$ cat config.mk
export PLATFORM = ihp-sg13g2
export DESIGN_NAME = multi_cycle_controller
export DESIGN_NICKNAME = d
export VERILOG_FILES = /design/src/rtl/multi_cycle_controller_pkg.sv /design/src/rtl/multi_cycle_controller_cond_check.sv /design/src/rtl/multi_cycle_controller.sv
export SDC_FILE = /design/constraint.sdc
export NUM_CORES = 1
export LEC_CHECK = 0
export BUFFER_PORTS_ARGS = -buffer_cell sg13g2_buf_4
export CORE_ASPECT_RATIO = 1.2
export CORE_MARGIN = 25
export CORE_UTILIZATION = 25
export DETAILED_ROUTE_END_ITERATION = 16
export GPL_ROUTABILITY_DRIVEN = 0
export SETUP_SLACK_MARGIN = 0.4
export SYNTH_ARGS = -nofsm -noshare
export SYNTH_HDL_FRONTEND = slang
export SYNTH_SLANG_ARGS = --single-unit
$ cat constraint.sdc
create_clock -name clk -period 1.92 [get_ports clk]
set_clock_uncertainty 0.05 [all_clocks]
set_input_delay 0.384 -clock clk [delete_from_list [all_inputs] [get_ports clk]]
set_output_delay 0.384 -clock clk [all_outputs]
set_load 0.02 [all_outputs]
$ cat src/rtl/multi_cycle_controller_pkg.sv
// Shared definitions for the multi-cycle controller: state codes, ALU
// control encodings, instruction op/cmd fields and condition codes.
package multi_cycle_controller_pkg;

  typedef logic [3:0] state_t;

  localparam state_t S_FETCH    = 4'd0;
  localparam state_t S_DECODE   = 4'd1;
  localparam state_t S_MEMADR   = 4'd2;
  localparam state_t S_MEMREAD  = 4'd3;
  localparam state_t S_MEMWB    = 4'd4;
  localparam state_t S_MEMWRITE = 4'd5;
  localparam state_t S_EXECR    = 4'd6;
  localparam state_t S_EXECI    = 4'd7;
  localparam state_t S_ALUWB    = 4'd8;
  localparam state_t S_BRANCH   = 4'd9;

  typedef enum logic [1:0] {
    ALU_ADD = 2'b00,
    ALU_SUB = 2'b01,
    ALU_AND = 2'b10,
    ALU_ORR = 2'b11
  } alu_ctl_e;

  localparam logic [1:0] OP_DP    = 2'b00;
  localparam logic [1:0] OP_MEM   = 2'b01;
  localparam logic [1:0] OP_BR    = 2'b10;
  localparam logic [1:0] OP_UNDEF = 2'b11;

  localparam logic [3:0] CMD_AND = 4'b0000;
  localparam logic [3:0] CMD_SUB = 4'b0010;
  localparam logic [3:0] CMD_ADD = 4'b0100;
  localparam logic [3:0] CMD_CMP = 4'b1010;
  localparam logic [3:0] CMD_ORR = 4'b1100;

  localparam logic [3:0] COND_EQ = 4'b0000;
  localparam logic [3:0] COND_NE = 4'b0001;
  localparam logic [3:0] COND_CS = 4'b0010;
  localparam logic [3:0] COND_CC = 4'b0011;
  localparam logic [3:0] COND_MI = 4'b0100;
  localparam logic [3:0] COND_PL = 4'b0101;
  localparam logic [3:0] COND_VS = 4'b0110;
  localparam logic [3:0] COND_VC = 4'b0111;
  localparam logic [3:0] COND_HI = 4'b1000;
  localparam logic [3:0] COND_LS = 4'b1001;
  localparam logic [3:0] COND_GE = 4'b1010;
  localparam logic [3:0] COND_LT = 4'b1011;
  localparam logic [3:0] COND_GT = 4'b1100;
  localparam logic [3:0] COND_LE = 4'b1101;
  localparam logic [3:0] COND_AL = 4'b1110;

  // Control word produced by the state decode before reset gating.
  typedef struct packed {
    logic       pc_write;
    logic       ir_write;
    logic       reg_write;
    logic       mem_write;
    logic       adr_src;
    logic       alu_src_a;
    logic [1:0] alu_src_b;
    logic [1:0] result_src;
    logic [1:0] alu_ctl;
  } ctrl_t;

  // Data-processing cmd to ALU control; CMP is a subtract, unknown cmds add.
  function automatic alu_ctl_e decode_cmd(input logic [3:0] cmd);
    case (cmd)
      CMD_ADD: decode_cmd = ALU_ADD;
      CMD_SUB: decode_cmd = ALU_SUB;
      CMD_AND: decode_cmd = ALU_AND;
      CMD_ORR: decode_cmd = ALU_ORR;
      CMD_CMP: decode_cmd = ALU_SUB;
      default: decode_cmd = ALU_ADD;
    endcase
  endfunction

endpackage

$ cat src/rtl/multi_cycle_controller_cond_check.sv
// Condition evaluation: instruction cond field against the stored NZCV flags.
module multi_cycle_controller_cond_check
  import multi_cycle_controller_pkg::*;
(
  input  logic [3:0] cond,
  input  logic [3:0] flags,
  output logic       cond_ex
);

  logic n, z, c, v;

  assign {n, z, c, v} = flags;

  // Pure combinational lookup; cond=1111 never executes.
  always_comb begin
    cond_ex = 1'b0;
    case (cond)
      COND_EQ: cond_ex = z;
      COND_NE: cond_ex = ~z;
      COND_CS: cond_ex = c;
      COND_CC: cond_ex = ~c;
      COND_MI: cond_ex = n;
      COND_PL: cond_ex = ~n;
      COND_VS: cond_ex = v;
      COND_VC: cond_ex = ~v;
      COND_HI: cond_ex = c & ~z;
      COND_LS: cond_ex = ~c | z;
      COND_GE: cond_ex = (n == v);
      COND_LT: cond_ex = (n != v);
      COND_GT: cond_ex = ~z & (n == v);
      COND_LE: cond_ex = z | (n != v);
      COND_AL: cond_ex = 1'b1;
      default: cond_ex = 1'b0;
    endcase
  end

endmodule

$ cat src/rtl/multi_cycle_controller.sv
// Moore-style multi-cycle instruction controller with an internal NZCV
// register. Write enables are gated by the condition check and by reset.
//
// state      | meaning
// -----------+---------------------------------------------------------
// FETCH      | read instr at PC, load IR, PC <= PC+4
// DECODE     | read registers, ALU forms PC+8 for R15 reads
// MEMADR     | ALU computes base + offset for load/store
// MEMREAD    | read data memory at computed address
// MEMWB      | write loaded data to rd
// MEMWRITE   | write RD2 to data memory
// EXECR      | ALU op with register operand B
// EXECI      | ALU op with immediate operand B
// ALUWB      | write ALU result to rd (not for CMP)
// BRANCH     | PC <= PC+8 + offset when condition holds
module multi_cycle_controller
  import multi_cycle_controller_pkg::*;
(
  input  logic        clk,
  input  logic        reset,
  input  logic [31:0] instr,
  input  logic [3:0]  alu_flags,
  output logic        pc_write,
  output logic        ir_write,
  output logic        reg_write,
  output logic        mem_write,
  output logic        adr_src,
  output logic        alu_src_a,
  output logic [1:0]  alu_src_b,
  output logic [1:0]  result_src,
  output logic [1:0]  imm_src,
  output logic [2:0]  reg_src,
  output logic [1:0]  alu_ctl
);

  state_t     state;
  state_t     state_next;
  logic [3:0] flags;
  logic       cond_ex;
  ctrl_t      ctrl;

  logic [3:0] cond;
  logic [1:0] op;
  logic [5:0] funct;
  logic [3:0] cmd;
  logic [3:0] rd;
  logic       is_cmp;
  logic       s_bit;
  logic       rd_is_pc;
  logic       in_exec;
  logic       flag_load;
  logic       unused_instr_bits;

  assign cond     = instr[31:28];
  assign op       = instr[27:26];
  assign funct    = instr[25:20];
  assign rd       = instr[15:12];
  assign cmd      = funct[4:1];
  assign is_cmp   = (cmd == CMD_CMP);
  assign s_bit    = funct[0] | is_cmp;
  assign rd_is_pc = (rd == 4'b1111);
  assign in_exec  = (state == S_EXECR) || (state == S_EXECI);

  // Register-number fields are consumed by the datapath, not the controller.
  assign unused_instr_bits = ^{instr[19:16], instr[11:0]};

  multi_cycle_controller_cond_check u_cond_check (
    .cond    (cond),
    .flags   (flags),
    .cond_ex (cond_ex)
  );

  // State register; reset parks the FSM in FETCH.
  always_ff @(posedge clk or posedge reset) begin
    if (reset) begin
      state <= S_FETCH;
    end else begin
      state <= state_next;
    end
  end

  // Next-state selection from the current instruction fields.
  always_comb begin
    state_next = S_FETCH;
    case (state)
      S_FETCH:    state_next = S_DECODE;
      S_DECODE: begin
        case (op)
          OP_DP:   state_next = funct[5] ? S_EXECI : S_EXECR;
          OP_MEM:  state_next = S_MEMADR;
          OP_BR:   state_next = S_BRANCH;
          default: state_next = S_FETCH;
        endcase
      end
      S_MEMADR:   state_next = funct[0] ? S_MEMREAD : S_MEMWRITE;
      S_MEMREAD:  state_next = S_MEMWB;
      S_EXECR:    state_next = S_ALUWB;
      S_EXECI:    state_next = S_ALUWB;
      default:    state_next = S_FETCH;
    endcase
  end

  // Flags load at the end of an execute cycle for executed flag-setting ops;
  // logical ops (alu_ctl[1]=1) leave C and V untouched.
  assign flag_load = in_exec & cond_ex & s_bit;

  always_ff @(posedge clk or posedge reset) begin
    if (reset) begin
      flags <= 4'b0000;
    end else if (flag_load) begin
      flags[3:2] <= alu_flags[3:2];
      if (!alu_ctl[1]) begin
        flags[1:0] <= alu_flags[1:0];
      end
    end
  end

  // Per-state control decode; anything not set for a state stays 0.
  always_comb begin
    ctrl = '0;
    case (state)
      S_FETCH: begin
        ctrl.ir_write   = 1'b1;
        ctrl.pc_write   = 1'b1;
        ctrl.alu_src_a  = 1'b1;
        ctrl.alu_src_b  = 2'b10;
        ctrl.result_src = 2'b10;
      end
      S_DECODE: begin
        ctrl.alu_src_a  = 1'b1;
        ctrl.alu_src_b  = 2'b10;
        ctrl.result_src = 2'b10;
      end
      S_MEMADR: begin
        ctrl.alu_src_b  = 2'b01;
      end
      S_MEMREAD: begin
        ctrl.adr_src    = 1'b1;
      end
      S_MEMWRITE: begin
        ctrl.adr_src    = 1'b1;
        ctrl.mem_write  = cond_ex;
      end
      S_MEMWB: begin
        ctrl.result_src = 2'b01;
        ctrl.reg_write  = cond_ex;
        ctrl.pc_write   = cond_ex & rd_is_pc;
      end
      S_EXECR: begin
        ctrl.alu_src_b  = 2'b00;
        ctrl.alu_ctl    = decode_cmd(cmd);
      end
      S_EXECI: begin
        ctrl.alu_src_b  = 2'b01;
        ctrl.alu_ctl    = decode_cmd(cmd);
      end
      S_ALUWB: begin
        ctrl.reg_write  = cond_ex & ~is_cmp;
        ctrl.pc_write   = cond_ex & ~is_cmp & rd_is_pc;
      end
      S_BRANCH: begin
        ctrl.alu_src_a  = 1'b1;
        ctrl.alu_src_b  = 2'b01;
        ctrl.result_src = 2'b10;
        ctrl.pc_write   = cond_ex;
      end
      default: ctrl = '0;
    endcase
  end

  // Enables are masked combinationally so reset kills an in-flight write at once.
  assign pc_write   = ctrl.pc_write  & ~reset;
  assign ir_write   = ctrl.ir_write  & ~reset;
  assign reg_write  = ctrl.reg_write & ~reset;
  assign mem_write  = ctrl.mem_write & ~reset;
  assign adr_src    = ctrl.adr_src;
  assign alu_src_a  = ctrl.alu_src_a;
  assign alu_src_b  = ctrl.alu_src_b;
  assign result_src = ctrl.result_src;
  assign alu_ctl    = ctrl.alu_ctl;
  assign imm_src    = op;
  assign reg_src    = {1'b0, (op == OP_MEM) & ~funct[0], (op == OP_BR)};

endmodule

==> flow_metrics.py, run 1 <==
metrics = {
    "clock_tree": {
        "tritoncts": "done",
        "clkTransAtPathRegs_ns": 0.03,
        "clk_root_buffer_cell": "buf_4",
        "cts-hold-fix-buffers": 0,
        "insertion_delay_ns": 0.16,
        "cts_buffers": 3,
        "cts.path.max_buffers": 2,
        "clock_sink_count": 8,
        "clock_tree.htree_level_count": 1,
    },
    "grt": {
        "globalRouteOverflowTotal": 0,
        "grt_first_pass_wirelength_um": 5340,
        "vias_in_the_first_global_route": 778,
        "grt_start_max_net_pins": 9,
        "grtUsageTotal_pct": 3.22,
        "grt_antenna_before_repair": 0,
    },
    "yosys": {
        "synth_sequential_area_ratio_pct": 30.4,
        "postSynthNetCount": 136,
        "fraction_of_post_synthesis_cell_area_in_the_top_cell_type_by_area_pct": 30.4,
        "syn-mean-instance-area_sq_um": 13.1,
        "yosys_register_bits": 8,
        "yosys_warnings": 1,
        "mappedNetlistArea_sq_um": 1290,
        "synth_cells": 98,
        "yosys.area.top_type": "dfrbpq_1",
        "yosys.cell_types.count": 26,
        "post_synth_main_area_contributors": "dfrbpq_1 30%, mux2_1 8.5%, nor3_1 5.6%, xnor2_1 5.6%, nor2_1 5.1%",
    },
    "die": {
        "height_of_the_chip_um": 129,
        "core.rowCount": 20,
        "num_io_pins": 55,
        "dieArea_sq_um": 14900,
        "start_util_pct": 26.3,
        "core-area_sq_um": 4900,
        "dieWidth_um": 116,
        "n_tap_cell": 0,
    },
    "setup_path": {
        "cp_data_required_time_ns": 1.49,
        "setup.worst_path.class": "in -> out",
        "worst_r2r_path_depth": 7,
        "largest_fanout_of_any_net_on_the_critical_path": 4,
        "critical_path_depth": 8,
        "critPathTopFamily": "simple AND/OR/NAND/NOR gates",
        "critical_path.startpoint": "instr[30]",
        "critical_path.max_stage_delay_ns": 0.23,
        "worst-path-buf-inv": 3,
        "termination_of_the_worst_setup_path": "pc_write",
        "r2r_slack_ns": 0.59,
        "timing.critical_path.to_type": "output pin",
        "timing.critical_path.slowest_stage_cell": "or4_2",
        "r2r_end": "flags[1]",
        "timing.critical_path.cells": "buf_16 > mux4_1 > xnor2_1 > o21ai_1 > or4_2 > buf_1 > a21o_1 > buf_4",
        "critical_path.startpoint_type": "input port",
        "critPathArrivalTime_ns": 1.32,
        "timing.rr.start": "flags[3]",
    },
    "timing": {
        "fanout_violations": 0,
        "finalSetupViolCount": 0,
        "hold_viol": 0,
        "slew_headroom_pct": 91.1,
        "slew_viol_final": 0,
        "rsz_0062_raised_after_global_routing": "true",
        "fin_crit_ns": 1.76,
        "max_slew.worst_pin.slew_ns": 0.223,
        "min_period_over_period_pct": 91.5,
        "fin_setup_tns_ns": 0,
        "fmaxAchievable_ghz": 0.569,
        "holdWs_ns": 0.291,
    },
    "placed_design": {
        "dpl_cell_area_sq_um": 1810,
        "buffer_ports.inserted": 37,
        "post-dp-hpwl_um": 3010,
    },
    "routing": {
        "wl_per_cell_um": 26.0,
        "drc": 0,
        "metal4_wirelength_um": 27,
        "detail_route.wirelength.metal2_um": 2020,
        "first_pass_iters": 4,
        "via_count": 776,
        "detail_route.vias_per_cell": 5.75,
        "drt-initial-drc-count": 55,
        "detailroute.wirelength.metal3_um": 1470,
        "antenna_left": 0,
        "routed_wl_um": 3510,
    },
    "power_and_ir_drop": {
        "p_leak_nw": 198,
        "p_per_area_nw_per_um2": 553,
        "power.ir.vdd_worst_mv": 12.2,
    },
    "job": {
        "max_cap_viol_count": 0,
    },
    "finish": {
        "finalNetCount": 175,
        "post_route_cells_drive_above_1_share_pct": 35.6,
        "antenna_cells_inserted": 0,
        "fillerInstances": 325,
        "area_growth_pct": 48.6,
        "layout.cell_area.non_filler_sq_um": 1910,
    },
    "outcome": {
        "outcome": "completed",
    },
    "min_path": {
        "min_delay_worst_type": "reg -> reg",
    },
}
==> cells by family (layout without fill, tap and decap cells) <==
logic type                Yosys count  in the layout  synth area share [%]
and+or+nand+nor                    49             49                  34.9
buffers and inverters              16             53                  7.75
AOI/OAI and AO/OA                  11             11                  8.17
DFF                                 8              8                  30.4
muxes                               7              7                  11.4
xor gates and xnor gates            6              6                  6.76
other                               1              1                 0.563
==> per-layer routing <==
metal,vias to the layer above,share of wire (%),track usage (%)
Metal3,6,42,4.39
Metal4,0,0.77,0
Metal1,412,-,-
Metal2,358,57,9.22
Metal5,-,0,0
==> power breakdown <==
group / internal (mW) / switching (mW)
Clock: 0.0570 / 0.0353
Combinational: 0.290 / 0.273
Sequential: 0.333 / 0.0691
==> registers in the layout, indices dropped and copies added, names as in the netlist <==
signal,flops
flags,4
state,4
==> stage by stage <==
stage	power (mW)	utilization [%]	setup slack, ns	cells
2_1_floorplan	0.735	-	0.360	98
3_3_place_gp	0.940	37.0	0.164	130
3_5_place_dp	0.958	37.0	0.140	130
4_1_cts	1.06	38.9	0.148	134
5_1_grt	1.13	39.1	0.112	135
6_report	1.06	39.1	0.164	135
==> worst min path at each step <==
stage | cells past startpoint | slack [ns] | to | start
after floorplan | 1 | 0.27 | flags[3] | flags[3]
after global placement | 1 | 0.28 | flags[3] | flags[3]
after detailed placement | 1 | 0.29 | flags[1] | flags[1]
after CTS | 1 | 0.30 | flags[1] | flags[1]
after global routing | 1 | 0.31 | flags[0] | flags[0]
final | 1 | 0.29 | flags[0] | flags[0]
==> synth_stat cells <==
master,count
inv_1,9
nor2_1,9
dfrbpq_1,8
nor3_1,8
buf_1,7
nand2_1,7
mux2_1,6
nand2b_1,5
nor4_1,5
o21ai_1,5
xnor2_1,5
a21oi_1,4
nor2b_1,3
nand3_1,2
nand3b_1,2
nand4_1,2
or2_1,2
a21o_1,1
a22oi_1,1
and2_1,1
and4_1,1
mux4_1,1
nand2_2,1
or4_2,1
tielo,1
xor2_1,1
==> layout by cell type (no fill, tap or decap) <==
cell type / Yosys / final
buf_4: 0 / 39
inv_1: 9 / 9
nor2_1: 9 / 9
nor3_1: 8 / 7
dfrbpq_1: 8 / 7
nand2_1: 7 / 6
mux2_1: 6 / 6
xnor2_1: 5 / 5
o21ai_1: 5 / 5
nand2b_1: 5 / 5
a21oi_1: 4 / 4
nor2b_1: 3 / 3
nor4_1: 5 / 3
buf_1: 7 / 3
nor4_2: 0 / 2
nand2_2: 1 / 2
nand4_1: 2 / 2
nand3b_1: 2 / 2
nand3_1: 2 / 2
or2_1: 2 / 2
and2_1: 1 / 1
xor2_1: 1 / 1
and4_1: 1 / 1
mux4_1: 1 / 1
or4_2: 1 / 1
a22oi_1: 1 / 1
a21o_1: 1 / 1
nor3_2: 0 / 1
tielo: 1 / 1
dfrbpq_2: 0 / 1
buf_16: 0 / 1
buf_2: 0 / 1
==> what timing repair did <==
item	CTS	global route
hold endpoints to repair	0	0
pin swaps	5	5
resized for setup	3	2
setup buffers	1	1
endpoints found under the setup margin	3	5
==> layout make-up <==
| class | count | area [sq um] | area share [%] |
|---|---|---|---|
| multi-input combinational | 73 | 822 | 42.9 |
| timing repair buffer | 41 | 599 | 31.3 |
| sequential | 8 | 394 | 20.6 |
| inverter | 9 | 49.0 | 2.56 |
| clock buffer | 3 | 43.5 | 2.27 |
| tie | 1 | 7.26 | 0.379 |
(Power assumes the default switching activity.)
==> run 2, diff against run 1 <==
--- a/config.mk
+++ b/config.mk
@@ -9,8 +9,10 @@
 export CORE_ASPECT_RATIO = 1.2
 export CORE_MARGIN = 25
 export CORE_UTILIZATION = 25
+export CTS_CLUSTER_DIAMETER = 50
 export DETAILED_ROUTE_END_ITERATION = 16
 export GPL_ROUTABILITY_DRIVEN = 0
+export GPL_TIMING_DRIVEN = 0
 export SETUP_SLACK_MARGIN = 0.4
 export SYNTH_ARGS = -nofsm -noshare
 export SYNTH_HDL_FRONTEND = slang
==> run 2 against run 1 <==
  * Register-to-register slack about the same
  * Maximum frequency rose by 1.5%
  * Sequential share of layout area decreased by 0.51 points
  * Non-clock buffer count rose by 7
  * Global-route usage barely moved
  * Critical path depth did not move
  * Utilization increased by 1.2 points
  * First-iteration DRC count fell by 11%
  * Largest power group unchanged
==> flow_metrics.py, run 2 (synthesis results as in run 1) <==
metrics = {
    "timing": {
        "hold_viol": 0,
        "slew_viol_final": 0,
        "fmaxAchievable_ghz": 0.578,
        "min_period_over_period_pct": 90.2,
        "holdWs_ns": 0.283,
        "fanout_violations": 0,
        "finalSetupViolCount": 0,
        "max_slew.worst_pin.slew_ns": 0.226,
        "fin_crit_ns": 1.73,
        "fin_setup_tns_ns": 0,
        "slew_headroom_pct": 91.0,
        "rsz_0062_raised_after_global_routing": "true",
    },
    "die": {
        "dieWidth_um": 116,
        "height_of_the_chip_um": 129,
        "start_util_pct": 26.3,
        "dieArea_sq_um": 14900,
        "core-area_sq_um": 4900,
        "core.rowCount": 20,
        "n_tap_cell": 0,
        "num_io_pins": 55,
    },
    "finish": {
        "area_growth_pct": 53.1,
        "antenna_cells_inserted": 0,
        "layout.cells.most_common_list": "39 x buf_4, 10 x buf_1, 9 x inv_1, 9 x nor2_1, 7 x nor3_1",
        "layout.cells.most_common": "buf_4",
        "fillerInstances": 327,
        "utilization_pct": 40.3,
        "layout.cell_area.non_filler_sq_um": 1970,
        "registers_with_the_most_flip_flops": "flags: 4 flops, state: 4 flops",
        "post_route_cells_drive_above_1_share_pct": 35.2,
        "finalNetCount": 182,
    },
    "clock_tree": {
        "clock_tree.htree_level_count": 1,
        "clk_root_buffer_cell": "buf_4",
        "cts_buffers": 3,
        "tritoncts": "done",
        "clkTransAtPathRegs_ns": 0.03,
        "insertion_delay_ns": 0.16,
        "clock_sink_count": 8,
        "cts.path.max_buffers": 2,
    },
    "power_and_ir_drop": {
        "p_leak_nw": 194,
        "power.ir.vdd_worst_mv": 4.64,
        "p_total_mw": 1.08,
        "p_per_area_nw_per_um2": 548,
    },
    "grt": {
        "grt_first_pass_wirelength_um": 5360,
        "grtUsageTotal_pct": 3.25,
        "vias_in_the_first_global_route": 791,
        "globalRouteOverflowTotal": 0,
        "grt_start_max_net_pins": 9,
        "grt_antenna_before_repair": 0,
    },
    "placed_design": {
        "post-dp-hpwl_um": 3080,
        "buffer_ports.inserted": 37,
        "dpl_cell_area_sq_um": 1860,
    },
    "setup_path": {
        "setup.worst_path.class": "in -> out",
        "largest_fanout_of_any_net_on_the_critical_path": 3,
        "cp_data_required_time_ns": 1.49,
        "timing.critical_path.to_type": "output pin",
        "worst_r2r_path_depth": 7,
        "critical_path.startpoint_type": "input port",
        "critPathArrivalTime_ns": 1.30,
    },
    "routing": {
        "drt-initial-drc-count": 49,
        "wl_per_cell_um": 24.8,
        "detail_route.vias_per_cell": 5.61,
        "first_pass_iters": 4,
        "via_count": 796,
        "routed_wl_um": 3520,
        "drc": 0,
        "antenna_left": 0,
    },
    "job": {
        "max_cap_viol_count": 0,
    },
    "outcome": {
        "outcome": "completed",
    },
    "min_path": {
        "min_delay_worst_type": "reg -> reg",
        "number_of_cells_traversed_by_the_worst_hold_path": 1,
    },
}
[run 2: cell count changes in the layout (fill, tap and decap cells not counted), sizes merged]
cell,delta
buf,+7
[run 2: worst paths after layout]
check / startpoint / to / slack (ns)
max: instr[30] / reg_write / 0.19
min: flags[3] / flags[3] / 0.28
max reg2reg: flags[3] / flags[0] / 0.58
min reg2reg: flags[3] / flags[3] / 0.28
max in group asynchronous: reset / flags[0] / 1.13
min in group asynchronous: reset / state[1] / 0.40
[run 2: layout make-up]
cell class / count / area [sq um] / area share (%)
inverter: 9 / 49.0 / 2.48
tie: 1 / 7.26 / 0.368
buffer: 7 / 50.8 / 2.58
timing repair buffer: 41 / 599 / 30.4
multi-input combinational: 73 / 827 / 42.0
clock buffer: 3 / 43.5 / 2.21
sequential: 8 / 396 / 20.1
[run 2: worst max-delay path, stage by stage]
cell,delay (ns)
buf_16,0.05
mux4_1,0.22
xnor2_1,0.10
o21ai_1,0.09
or4_2,0.13
nand2_2,0.08
nor4_2,0.11
buf_4,0.14
[run 2: repair_timing]
action | CTS | global route
pin swaps | 4 | 7
hold buffers | 0 | 0
gates resized for setup | 2 | 5
setup endpoints to repair | 3 | 8
setup buffers | 2 | 0
[run 2: report_power, final]
part,switching (mW),internal [mW]
Sequential,0.0513,0.335
Clock,0.0333,0.0570
Combinational,0.297,0.307
Total,0.381,0.699
[run 2: metal layers]
metal,track usage (%),up-vias,wire length (um)
Metal5,0,-,0
Metal2,9.42,353,2000
Metal4,0,0,51
Metal3,4.35,16,1470
Metal1,-,427,-
[run 2: through the flow]
| step | setup WS [ns] | instances |
|---|---|---|
| after detailed placement | 0.126 | 137 |
| after CTS | 0.137 | 142 |
| after global routing | 0.131 | 142 |
| after global placement | 0.156 | 135 |
| after floorplan | 0.360 | 98 |
| final | 0.189 | 142 |
==> run 3, diff against run 2 <==
--- a/config.mk
+++ b/config.mk
@@ -9,6 +9,7 @@
 export CORE_ASPECT_RATIO = 1.2
 export CORE_MARGIN = 25
 export CORE_UTILIZATION = 25
+export CTS_BUF_LIST = sg13g2_buf_16
 export CTS_CLUSTER_DIAMETER = 50
 export DETAILED_ROUTE_END_ITERATION = 16
 export GPL_ROUTABILITY_DRIVEN = 0
==> run 3 against run 2 <==
  * Power grew 17%
  * Clock power grew to 3.1 times the previous value
  * Maximum frequency shrank 0.70%
  * Critical path type unchanged
  * Sequential cell count is the same
  * Largest power group unchanged
  * Via count shrank 0.88%
  * Register-to-register slack lost 0.02 ns
  * Worst setup slack lost 0.012 ns
  * Count of clock-buffer cells in the layout is the same
  * Utilization grew 1.9 points
  * Non-clock buffer count grew 1
==> flow_metrics.py, run 3 (synthesis results as in run 1) <==
metrics = {
    "setup_path": {
        "worst-path-buf-inv": 3,
        "largest_fanout_of_any_net_on_the_critical_path": 3,
        "critPathTopFamily": "buffers and inverters",
        "critical_path.startpoint_type": "input port",
        "timing.critical_path.to_type": "output pin",
        "critPathArrivalTime_ns": 1.31,
        "critical_path.max_stage_delay_ns": 0.23,
        "setup.worst_path.class": "in -> out",
        "cp_data_required_time_ns": 1.49,
        "timing.critical_path.slowest_stage_cell": "or4_2",
        "critical_path.startpoint": "instr[30]",
        "timing.rr.start": "flags[0]",
        "timing.critical_path.cells": "buf_16 > mux4_1 > xnor2_1 > o21ai_1 > or4_2 > buf_1 > a21o_1 > buf_4",
    },
    "grt": {
        "vias_in_the_first_global_route": 791,
        "grt_start_max_net_pins": 9,
        "grt_antenna_before_repair": 0,
        "globalRouteOverflowTotal": 0,
        "grtUsageTotal_pct": 3.28,
        "grt_first_pass_wirelength_um": 5410,
    },
    "routing": {
        "first_pass_iters": 4,
        "routed_wl_um": 3520,
        "detail_route.vias_per_cell": 5.52,
        "drt-initial-drc-count": 53,
        "antenna_left": 0,
        "wl_per_cell_um": 24.6,
        "via_count": 789,
        "drc": 0,
    },
    "clock_tree": {
        "insertion_delay_ns": 0.12,
        "cts_buffers": 3,
        "clock_sink_count": 8,
        "cts-hold-fix-buffers": 0,
        "tritoncts": "done",
        "clk_root_buffer_cell": "buf_16",
        "clock_tree.htree_level_count": 1,
        "clkTransAtPathRegs_ns": 0.02,
        "cts.path.max_buffers": 2,
    },
    "finish": {
        "post_route_cells_drive_above_1_share_pct": 32.9,
        "finalNetCount": 183,
        "utilization_pct": 42.1,
        "area_growth_pct": 60.1,
        "registers_with_the_most_flip_flops": "flags: 4 flops, state: 4 flops",
        "antenna_cells_inserted": 0,
        "layout.cells.most_common_list": "36 x buf_4, 11 x buf_1, 9 x inv_1, 9 x nor2_1, 8 x dfrbpq_1",
        "post_layout_nonfiller_instances": 143,
        "layout.cells.most_common": "buf_4",
    },
    "die": {
        "num_io_pins": 55,
        "dieArea_sq_um": 14900,
        "height_of_the_chip_um": 129,
        "dieWidth_um": 116,
        "n_tap_cell": 0,
        "core-area_sq_um": 4900,
        "start_util_pct": 26.3,
        "core.rowCount": 20,
    },
    "timing": {
        "finalSetupViolCount": 0,
        "fmaxAchievable_ghz": 0.574,
        "rsz_0062_raised_after_global_routing": "true",
        "hold_viol": 0,
        "slew_headroom_pct": 91.2,
        "slew_viol_final": 0,
        "min_period_over_period_pct": 90.8,
        "fanout_violations": 0,
        "max_slew.worst_pin.slew_ns": 0.221,
        "fin_setup_tns_ns": 0,
        "fin_crit_ns": 1.74,
        "final.setup.worst_slack_ns": 0.177,
    },
    "placed_design": {
        "dp_worst_setup_slack_ns": 0.126,
        "place_inst": 137,
        "buffer_ports.inserted": 37,
        "post-dp-hpwl_um": 3080,
    },
    "power_and_ir_drop": {
        "power.ir.vdd_worst_mv": 7.66,
        "p_total_mw": 1.27,
        "p_per_area_nw_per_um2": 614,
        "p_leak_nw": 192,
    },
    "min_path": {
        "min-delay-start": "flags[3]",
        "min_delay_worst_type": "reg -> reg",
    },
    "job": {
        "max_cap_viol_count": 0,
    },
    "outcome": {
        "outcome": "completed",
    },
}
==> run 3: cell count changes in the layout (fill, tap and decap cells not counted) <==
cell	before	now
a21oi_1	3	4
a21oi_2	1	0
buf_1	10	11
buf_16	1	4
buf_4	39	36
dfrbpq_1	6	8
dfrbpq_2	2	0
==> run 3: final timing paths <==
check                      endpoint  slack, ns  depth (start not counted)
min reg2reg                flags[3]       0.29                          1
max reg2reg                flags[0]       0.56                          7
max                        pc_write       0.18                          8
max in group asynchronous  flags[0]       1.09                          3
min in group asynchronous  state[1]       0.44                          2
min                        flags[3]       0.29                          1
==> run 3: stage by stage <==
step | hold slack [ns] | instance area (sq um)
floorplan | 0.267 | 1310
global placement | 0.281 | 1850
detailed placement | 0.285 | 1860
CTS | 0.292 | 2040
global route | 0.307 | 2060
finish | 0.293 | 2060
==> run 3: report_power, final <==
part | switching [mW] | internal, mW
logic | 0.295 | 0.307
clock network | 0.0537 | 0.227
registers | 0.0522 | 0.332
total | 0.401 | 0.866
==> run 3: cell type report <==
type	instances	area, sq um
fill	315	2840
clock buffer	3	136
sequential	8	392
tie	1	7.26
buffer	7	50.8
timing repair buffer	42	606
inverter	9	49.0
multi-input combinational	73	822
==> run 3: timing repair <==
action	4_1_cts	5_1_grt
pin swaps	4	5
endpoints found under the setup margin	3	6
setup buffers	2	1
resized for setup	2	2
==> run 3: routing by layer <==
layer / GRT usage, % / wire, um / vias up
Metal5: 0 / 0 / -
Metal4: 0 / 31 / 0
Metal3: 4.35 / 1440 / 10
Metal2: 9.55 / 2040 / 351
Metal1: - / - / 428
